`config.mk`:
```
export PLATFORM = ihp-sg13g2
export DESIGN_NAME = mem_port_arbiter
export DESIGN_NICKNAME = d
export VERILOG_FILES = /design/src/rtl/mem_arb_pkg.sv /design/src/rtl/mem_timeout_ctr.sv /design/src/rtl/mem_port_arbiter.sv
export SDC_FILE = /design/constraint.sdc
export NUM_CORES = 1
export LEC_CHECK = 0
export ABC_CLOCK_PERIOD_IN_PS = 1200
export BUFFER_PORTS_ARGS = -buffer_cell sg13g2_buf_2
export CAP_MARGIN = 30
export CORE_ASPECT_RATIO = 1.4
export CORE_MARGIN = 20
export CORE_UTILIZATION = 35
export CTS_BUF_LIST = sg13g2_buf_16
export DETAILED_ROUTE_END_ITERATION = 10
export GPL_TIMING_DRIVEN = 0
export PLACE_DENSITY_LB_ADDON = 0.3
export SETUP_SLACK_MARGIN = 0.15
export SYNTH_ARGS = -nofsm -noshare
export SYNTH_HDL_FRONTEND = slang
export SYNTH_SLANG_ARGS = --single-unit
```
`constraint.sdc`:
```
create_clock -name clk -period 1.2 [get_ports clk]
set_clock_uncertainty 0.2 [all_clocks]
set_input_delay 0.12 -clock clk [delete_from_list [all_inputs] [get_ports clk]]
set_output_delay 0.12 -clock clk [all_outputs]
set_load 0.03 [all_outputs]
```
`src/rtl/mem_arb_pkg.sv`:
```
`default_nettype none
// ============================================================================
// Module   : mem_arb_pkg
// Desc     : Shared types and constants for the unified memory port arbiter.
// Revision : 1.0
// ============================================================================
package mem_arb_pkg;

  typedef enum logic [1:0] {
    ARB_IDLE = 2'd0,
    ARB_ADDR = 2'd1,
    ARB_RESP = 2'd2
  } state_t;

  typedef enum logic {
    OWN_IF = 1'b0,
    OWN_DM = 1'b1
  } owner_t;

  // Read data returned to the owner when a transaction is aborted.
  localparam logic [31:0] ERR_RDATA = 32'hDEAD_BEEF;

endpackage
`default_nettype wire

```
`src/rtl/mem_timeout_ctr.sv`:
```
`default_nettype none
// ============================================================================
// Module   : mem_timeout_ctr
// Desc     : Cycle counter with clear/enable; tc flags count == TIMEOUT_CYCLES-1.
// Revision : 1.0
// ============================================================================
module mem_timeout_ctr #(
  parameter int TIMEOUT_CYCLES = 255
) (
  input  logic clk,
  input  logic rst_n,
  input  logic clr,
  input  logic en,
  output logic tc
);

  localparam int c_cnt_w = (TIMEOUT_CYCLES < 2) ? 1 : $clog2(TIMEOUT_CYCLES);
  localparam logic [c_cnt_w-1:0] c_terminal = c_cnt_w'(TIMEOUT_CYCLES - 1);

  logic [c_cnt_w-1:0] r_cnt;

  always_ff @(posedge clk) begin
    if (!rst_n) begin
      r_cnt <= '0;
    end else if (clr) begin
      r_cnt <= '0;
    end else if (en && (r_cnt != c_terminal)) begin
      r_cnt <= r_cnt + 1'b1;
    end
  end

  assign tc = en && (r_cnt == c_terminal);

endmodule
`default_nettype wire

```
`src/rtl/mem_port_arbiter.sv`:
```
`default_nettype none
// ============================================================================
// Module   : mem_port_arbiter
// Desc     : Shares one memory port between fetch (IF) and data (DM), DM first.
//            Define MEM_ARB_TIMEOUT_EN to abort stalled transactions.
// Revision : 1.0
// ============================================================================
module mem_port_arbiter
  import mem_arb_pkg::*;
#(
  parameter int ADDR_WIDTH     = 32,
  parameter int DATA_WIDTH     = 32,
  parameter int TIMEOUT_CYCLES = 255
) (
  input  logic                    clk,
  input  logic                    rst_n,
  input  logic                    if_req,
  input  logic [ADDR_WIDTH-1:0]   if_addr,
  output logic                    if_gnt,
  output logic                    if_rvalid,
  output logic [DATA_WIDTH-1:0]   if_rdata,
  input  logic                    dm_req,
  input  logic                    dm_we,
  input  logic [ADDR_WIDTH-1:0]   dm_addr,
  input  logic [DATA_WIDTH-1:0]   dm_wdata,
  input  logic [DATA_WIDTH/8-1:0] dm_wstrb,
  output logic                    dm_gnt,
  output logic                    dm_rvalid,
  output logic [DATA_WIDTH-1:0]   dm_rdata,
  output logic                    mem_req,
  output logic                    mem_we,
  output logic [ADDR_WIDTH-1:0]   mem_addr,
  output logic [DATA_WIDTH-1:0]   mem_wdata,
  output logic [DATA_WIDTH/8-1:0] mem_wstrb,
  input  logic                    mem_gnt,
  input  logic                    mem_rvalid,
  input  logic [DATA_WIDTH-1:0]   mem_rdata,
  output logic                    busy,
  output logic                    bus_err
);

  state_t                  r_state;
  state_t                  w_state_nxt;
  owner_t                  r_owner;
  logic                    r_we;
  logic [ADDR_WIDTH-1:0]   r_addr;
  logic [DATA_WIDTH-1:0]   r_wdata;
  logic [DATA_WIDTH/8-1:0] r_wstrb;

  logic w_idle, w_in_addr, w_in_resp;
  logic w_dm_accept, w_if_accept;
  logic w_done, w_abort, w_finish;
  logic [DATA_WIDTH-1:0] w_rdata;

  assign w_idle      = (r_state == ARB_IDLE);
  assign w_in_addr   = (r_state == ARB_ADDR);
  assign w_in_resp   = (r_state == ARB_RESP);
  assign w_dm_accept = w_idle && dm_req;
  assign w_if_accept = w_idle && if_req && !dm_req;
  assign w_done      = w_in_resp && mem_rvalid;
  assign w_finish    = w_done || w_abort;

`ifdef MEM_ARB_TIMEOUT_EN
  logic w_tc;

  mem_timeout_ctr #(
    .TIMEOUT_CYCLES (TIMEOUT_CYCLES)
  ) u_timeout_ctr (
    .clk   (clk),
    .rst_n (rst_n),
    .clr   (w_dm_accept || w_if_accept),
    .en    (!w_idle),
    .tc    (w_tc)
  );

  // A handshake in the terminal cycle wins over the abort.
  assign w_abort = w_tc && ((w_in_addr && !mem_gnt) || (w_in_resp && !mem_rvalid));
  assign w_rdata = w_abort ? DATA_WIDTH'(ERR_RDATA) : mem_rdata;
  assign bus_err = rst_n && w_abort;
`else
  assign w_abort = 1'b0;
  assign w_rdata = mem_rdata;
  assign bus_err = 1'b0;
`endif

  always_comb begin
    w_state_nxt = r_state;
    case (r_state)
      ARB_IDLE: if (w_dm_accept || w_if_accept) w_state_nxt = ARB_ADDR;
      ARB_ADDR: begin
        if (mem_gnt)      w_state_nxt = ARB_RESP;
        else if (w_abort) w_state_nxt = ARB_IDLE;
      end
      ARB_RESP: if (w_finish) w_state_nxt = ARB_IDLE;
      default:  w_state_nxt = ARB_IDLE;
    endcase
  end

  always_ff @(posedge clk) begin
    if (!rst_n) begin
      r_state <= ARB_IDLE;
      r_owner <= OWN_IF;
      r_we    <= 1'b0;
      r_addr  <= '0;
      r_wdata <= '0;
      r_wstrb <= '0;
    end else begin
      r_state <= w_state_nxt;
      if (w_dm_accept) begin
        r_owner <= OWN_DM;
        r_we    <= dm_we;
        r_addr  <= dm_addr;
        r_wdata <= dm_wdata;
        r_wstrb <= dm_we ? dm_wstrb : '0;
      end else if (w_if_accept) begin
        r_owner <= OWN_IF;
        r_we    <= 1'b0;
        r_addr  <= if_addr;
        r_wdata <= '0;
        r_wstrb <= '0;
      end
    end
  end

  // Outputs are gated by rst_n so everything reads 0 during the reset cycle.
  assign dm_gnt    = rst_n && w_dm_accept;
  assign if_gnt    = rst_n && w_if_accept;
  assign busy      = rst_n && !w_idle;
  assign mem_req   = rst_n && w_in_addr && !w_abort;
  assign mem_we    = mem_req && r_we;
  assign mem_addr  = mem_req ? r_addr  : '0;
  assign mem_wdata = mem_req ? r_wdata : '0;
  assign mem_wstrb = mem_req ? r_wstrb : '0;

  assign if_rvalid = rst_n && w_finish && (r_owner == OWN_IF);
  assign dm_rvalid = rst_n && w_finish && (r_owner == OWN_DM);
  assign if_rdata  = if_rvalid ? w_rdata : '0;
  assign dm_rdata  = dm_rvalid ? w_rdata : '0;

endmodule
`default_nettype wire

```
==> run metrics, run 1 <==
maximum vdd ir drop=7.860 mV; data arrival time of the critical path=1.47 ns; CTS root buf=buf_16; post-route fraction of the period consumed by the critical path=132.4%; number of port buffers=276; area of the multi-input gates=4360 um2; worst-case headroom to the max-slew limit=88.42%; effective utilization at floorplan=36.07%; status=finished with violations; TritonCTS buffer count=17; total number of tap cells=0; die width=167.8 um; area added between synthesis and finish=123.7%; Synth Register Bits=72; antenna violation net count after detailed routing=0; most common cell in the synthesized netlist=and2_1; reg2reg path depth=15; antenna violations before repair=0; final weighted congestion in routability-driven placement=0.6089; final critical-path setup slack=-0.3885 ns; drc violations=0; via count of the routed design=5742; setup-violating endpoint count in the final report=210; cell leakage power=555.4 nW; number of global-route vias before repair=5802; sequential fraction of the synthesis area=44.04%; max-fanout violation count=1; max-cap check violation count=0; total length of routed wires=34550 um; clock latency on the worst-skew pair=0.21 ns; post-synthesis instance total=531; first drt pass iteration count=5; post-synthesis cell area=8009 um2; post-placement worst setup slack=-0.5615 ns; r2r endpoint=r_state[1]; GRT overflow=0; Std-Cell Rows=46; DR iter-0 viols=337; number of nets in the final layout=1169; aggregate global-route resource usage=11.81%; largest cells by area after synthesis=dfrbpq_1, and2_1, mux2_1; sink of the worst hold path=r_addr[23]; post-layout total power=8.517 mW; worst setup path category=register to register; TritonCTS clock tree=built; Avg Inst Size Synth=15.08 um2; count of pins on the block boundary=279; Placed Instance Area=11720 um2; post-synth top area share=44.04%; pin count of the biggest net entering global routing=17; Fin Setup TNS=-45.88 ns; most used flip-flop cell after synthesis=dfrbpq_1; synth cell count leaders=and2_1, dfrbpq_1, nor3_1, o21ai_1, inv_1; CTS max path bufs=2; Synth area leader=dfrbpq_1; floorplan die area=36760 um2; worst reg2reg path startpoint=r_state[0]; Hold/Removal Path Class=input pin to register; number of warning messages in the yosys log=1; Critical Path End Type=register; Non-Filler Cell Area, Final=17920 um2; routed length per instance=33.35 um; height of the die=219.0 um; type of element launching the critical path=register; number of max-slew violations in the final report=0; number of distinct standard cells referenced by the synthesized netlist=27; total of fill cells in the finished design=779; power density normalized to cell area=475.3 nW/um2; CP Max Fanout=2; setup slack of the most critical reg-to-reg path=-0.39 ns; Storage cell area=3531 um2; slew at the pin with the worst max-slew slack=0.2905 ns; minimum period implied by the final worst setup slack=1.589 ns; achievable clock frequency=629.5 MHz; startpoint of the most critical hold path=dm_addr[23]; CTS H-tree lvls=4; vias per inst=5.542; clock slew at reported path FFs=0.02 ns; hold violation total from the final report=0; endpoint required time on the critical path=1.09 ns; core area=22200 um2; DP HPWL=22160 um; fraction of final layout cells sized beyond drive strength 1=58.78%; number of cells on the worst hold path=4; # diodes=0; clock sink count=72; wire length of the first global-routing pass=47250 um; RSZ-0062 raised after global routing=yes; violated checks=fanout limit, setup timing
-- cell type report --
class,instances,area share (%)
Buffer,56,7.089
Tie cell,73,2.957
Inverter,40,1.256
Clock inverter,8,0.2430
Timing Repair Buffer,409,40.11
Multi-Input combinational cell,361,24.33
Sequential cell,72,19.71
Clock buffer,17,4.304
-- flip-flops by register name, summed over array words and instances, names as in the netlist --
register / cells
r_we: 1
r_state: 2
r_wdata: 32
r_owner: 1
r_wstrb: 4
r_addr: 32
-- worst max path at each step --
| stage | cells after the start | endpoint | slack [ns] | from |
|---|---|---|---|---|
| 2_1_floorplan | 4 | if_rdata[22] | -0.006 | r_state[0] |
| 3_3_place_gp | 5 | if_rdata[2] | -0.20 | r_state[0] |
| 3_5_place_dp | 10 | r_wdata[4] | -0.56 | dm_req |
| 4_1_cts | 7 | dm_rdata[10] | -0.28 | r_state[1] |
| 5_1_grt | 15 | r_state[1] | -0.45 | r_state[0] |
| 6_report | 15 | r_state[1] | -0.39 | r_state[0] |
-- stage by stage --
stage / cells / hold WS, ns / utilization [%]
6_report: 1036 / 0.01644 / 80.70
5_1_grt: 1036 / 0.01497 / 80.70
4_1_cts: 1028 / 0.0007237 / 78.71
3_5_place_dp: 929 / 0.08321 / 52.81
3_3_place_gp: 878 / 0.07926 / 51.14
2_1_floorplan: 602 / 0.02068 / -
-- critical path, cell delays in order, from the launching register on --
cell	delay (ns)
dfrbpq_2	0.18
nor2b_2	0.10
buf_1	0.08
buf_1	0.07
buf_1	0.07
buf_1	0.07
buf_1	0.07
buf_1	0.07
buf_1	0.07
buf_1	0.07
buf_1	0.07
buf_1	0.07
buf_1	0.06
buf_2	0.07
a22oi_1	0.05
nor2_1	0.07
-- timing repair --
action	CTS	global route
pin swaps	64	10
hold buffers	41	0
gates resized for setup	502	41
endpoints found under the hold margin	40	0
endpoints found under the setup margin	211	211
gates cloned	0	0
setup buffers	33	8
-- metal layers --
metal / vias up / routed length [um] / GRT usage, %
Metal1: 2779 / - / -
Metal2: 2751 / 19270 / 32.06
Metal3: 208 / 13440 / 16.56
Metal4: 4 / 1793 / 0.5933
Metal5: - / 44 / 0
-- power breakdown --
group          internal, mW  switching (mW)
combinational          1.17           0.791
clock                  2.06           0.901
sequential             3.51          0.0852
-- layout by cell type, fill, tap and decap left out --
cell type and instances:
tiehi 72, mux2_1 32, nand2b_1 1, a21oi_2 32, buf_2 166, a21oi_1 2
and2_1 7, inv_2 1, dfrbpq_2 2, and4_1 1, buf_16 61, nor4_2 2
or2_2 1, o21ai_1 39, dlygate4sd3_1 41, dfrbpq_1 70, buf_8 166, nor2b_2 2
nor2_2 2, inv_4 1, nor2_1 4, nand3_1 1, tielo 1, nand4_1 36
and2_2 131, nor3_2 38, nor3_1 26, inv_1 46, buf_1 45, a22oi_1 2
buf_4 3, nand2_2 1, or2_1 1
-- kinds of logic after synthesis --
| kind of cell | after synthesis | share of synthesized area [%] |
|---|---|---|
| AOI/OAI and AO/OA | 75 | 8.540 |
| buffers and inverters | 96 | 10.29 |
| DFF | 72 | 44.04 |
| muxes | 32 | 7.250 |
| other | 2 | 0.1812 |
| and+or+nand+nor | 254 | 29.70 |
Power figures use the tool's default switching activity.
==> run 2: changes to the inputs <==
==> constraint.sdc (replaced) <==
create_clock -name clk -period 1.2 [get_ports clk]
set_clock_uncertainty 0.2 [all_clocks]
set_input_delay 0.24 -clock clk [delete_from_list [all_inputs] [get_ports clk]]
set_output_delay 0.24 -clock clk [all_outputs]
set_load 0.03 [all_outputs]
==> run 2 against run 1 <==
- the run still ends with fanout limit, setup timing unresolved
- setup slack worse by 0.12 ns
- count of clock-buffer cells in the layout unchanged
- core utilization grew 1.6 points
- largest power group unchanged
==> run metrics, run 2 (same netlist as run 1, synthesis figures left out) <==
status=finished with violations; pin count of the biggest net entering global routing=17 (unchanged); clock sink count=72 (unchanged); number of port buffers=276 (unchanged); ordered cell list for the critical path=buf_2, nor2b_2, buf_1, buf_1, buf_2, buf_1, buf_1, buf_1, buf_1, buf_1, buf_1, buf_1, buf_1, buf_1, buf_1, buf_2, a22oi_1, nor2_1; number of nets in the final layout=1177 (+0.68%); setup-violating endpoint count in the final report=210 (unchanged); total length of routed wires=34260 um (-0.84%); height of the die=219.0 um (unchanged); startpoint of the most critical hold path=dm_wdata[20]; fraction of final layout cells sized beyond drive strength 1=59.43% (+0.64 points); drc violations=0 (unchanged); clock slew at reported path FFs=0.03 ns (about the same); maximum vdd ir drop=21.66 mV (+180%); total number of tap cells=0 (unchanged); count of pins on the block boundary=279 (unchanged); type of element launching the critical path=register; Non-Filler Cell Area, Final=18270 um2 (+2.0%); first drt pass iteration count=4 (-1); power density normalized to cell area=473.5 nW/um2 (-0.38%); setup slack of the most critical reg-to-reg path=-0.51 ns (-0.12 ns); max-fanout violation count=1 (unchanged); Metal4 wirelength from detailed routing=1283 um (-28%); core area=22200 um2 (unchanged); final weighted congestion in routability-driven placement=0.6207 (+1.9%); CTS H-tree lvls=4 (unchanged); CP Max Fanout=4 (+2); worst setup path category=register to register; reg2reg path depth=18 (+3); aggregate global-route resource usage=11.81% (unchanged); number of global-route vias before repair=5701 (-1.7%); longest individual stage delay on the worst path=0.19 ns (about the same); Critical Path End Type=register; antenna violation net count after detailed routing=0 (unchanged); Hold/Removal Path Class=input pin to register; registers with the highest flip-flop counts=r_addr: 32 flops, r_wdata: 32 flops, r_wstrb: 4 flops; CTS root buf=buf_16; final critical-path setup slack=-0.5081 ns (-0.1196 ns); achievable clock frequency=585.4 MHz (-7.0%); DR iter-0 viols=475 (+41%); minimum period implied by the final worst setup slack=1.708 ns (+0.1196 ns); routed length per instance=32.63 um (-2.2%); antenna violations before repair=0 (unchanged); r2r endpoint=r_state[1]; critical path launch point=r_state[0]; slew at the pin with the worst max-slew slack=0.2798 ns (-0.01062 ns); wire length of the first global-routing pass=47070 um (-0.38%); worst-case headroom to the max-slew limit=88.84% (+0.42 points); effective utilization at floorplan=36.07% (unchanged); post-route fraction of the period consumed by the critical path=142.3% (+10 points); TritonCTS clock tree=built; cell leakage power=549.0 nW (-1.2%); Placed Instance Area=11870 um2 (+1.2%); max-cap check violation count=0 (unchanged); clock latency on the worst-skew pair=0.21 ns (about the same); data arrival time of the critical path=1.60 ns (+0.13 ns); die width=167.8 um (unchanged); hold violation total from the final report=0 (unchanged); total of fill cells in the finished design=716 (-8.1%); wire length on Metal3=13820 um (+2.8%); post-route worst hold slack=0.02173 ns (+0.005296 ns); Finished Core Util=82.31% (+1.6 points); RSZ-0062 raised after global routing=yes; Critical Path Sink=r_state[1]; endpoint required time on the critical path=1.09 ns (about the same); number of max-slew violations in the final report=0 (unchanged); length of routed wiring on Metal2=19150 um (-0.61%); standard cell with the maximum stage delay on the critical path=dfrbpq_2; GRT overflow=0 (unchanged); worst reg2reg path startpoint=r_state[0]; Storage cell area=3531 um2 (unchanged); cell with the most instances on the worst path=buf_1; leading cell types in the layout, fill and taps excluded=buf_8, buf_2, and2_2; vias per inst=5.537 (about the same); TritonCTS buffer count=17 (unchanged); area of the multi-input gates=4373 um2 (+0.29%); via count of the routed design=5814 (+1.3%); CTS max path bufs=2 (unchanged); DP HPWL=22150 um (about the same); area added between synthesis and finish=128.2%; Std-Cell Rows=46 (unchanged); post-placement worst setup slack=-0.7052 ns (-0.1437 ns); # diodes=0 (unchanged); violated checks=fanout limit, setup timing; floorplan die area=36760 um2 (unchanged); most common cell after layout, fill and taps aside=buf_8; top layer used by detailed routing=Metal5
-- run 2: worst max-delay path, delay by kind of cell, from the launching register on --
family	cells	cell delay, ns
compound gates	1	0.07
buf+inv	15	1.02
flops	1	0.19
simple gates	2	0.11
-- run 2: timing repair --
item	4_1_cts	5_1_grt
resized for setup	478	92
endpoints found under the hold margin	28	0
setup buffers	46	16
hold buffers	28	0
setup endpoints to repair	211	211
pin swaps	53	34
-- run 2: layout make-up --
cell class              count  share of cell area (%)
clock inverters            14                  0.4170
multi-input cells         361                   23.93
inverters                  40                   1.291
flip-flops and latches     72                   19.32
tie cells                  73                   2.899
repair buffers            417                   40.76
clock buffers              17                   4.220
plain buffers              56                   7.168
-- run 2: power by group --
group	internal (mW)	switching, mW
clock	2.08	0.929
combinational	1.25	0.806
sequential	3.51	0.0766
total	6.84	1.81
-- run 2: stage by stage --
stage	setup TNS, ns	power (mW)	std cells
detailed placement	-86.00	4.592	929
global route	-82.06	8.898	1050
floorplan	-4.379	4.168	602
CTS	-57.55	8.380	1034
global placement	-37.98	4.518	878
finish	-70.24	8.654	1050
-- run 2: metal layers --
metal	GRT usage, %	vias up
Metal5	0	-
Metal4	0.4449	2
Metal3	16.65	202
Metal2	32.09	2810
Metal1	-	2800
-- run 2: worst min-delay path by stage --
stage	slack, ns	depth (start not counted)	endpoint
2_1_floorplan	0.07	2	r_wdata[0]
3_3_place_gp	0.08	2	r_addr[4]
3_5_place_dp	0.08	2	r_addr[6]
4_1_cts	0.001	3	r_wdata[31]
5_1_grt	0.006	3	r_wdata[20]
6_report	0.02	3	r_wdata[20]
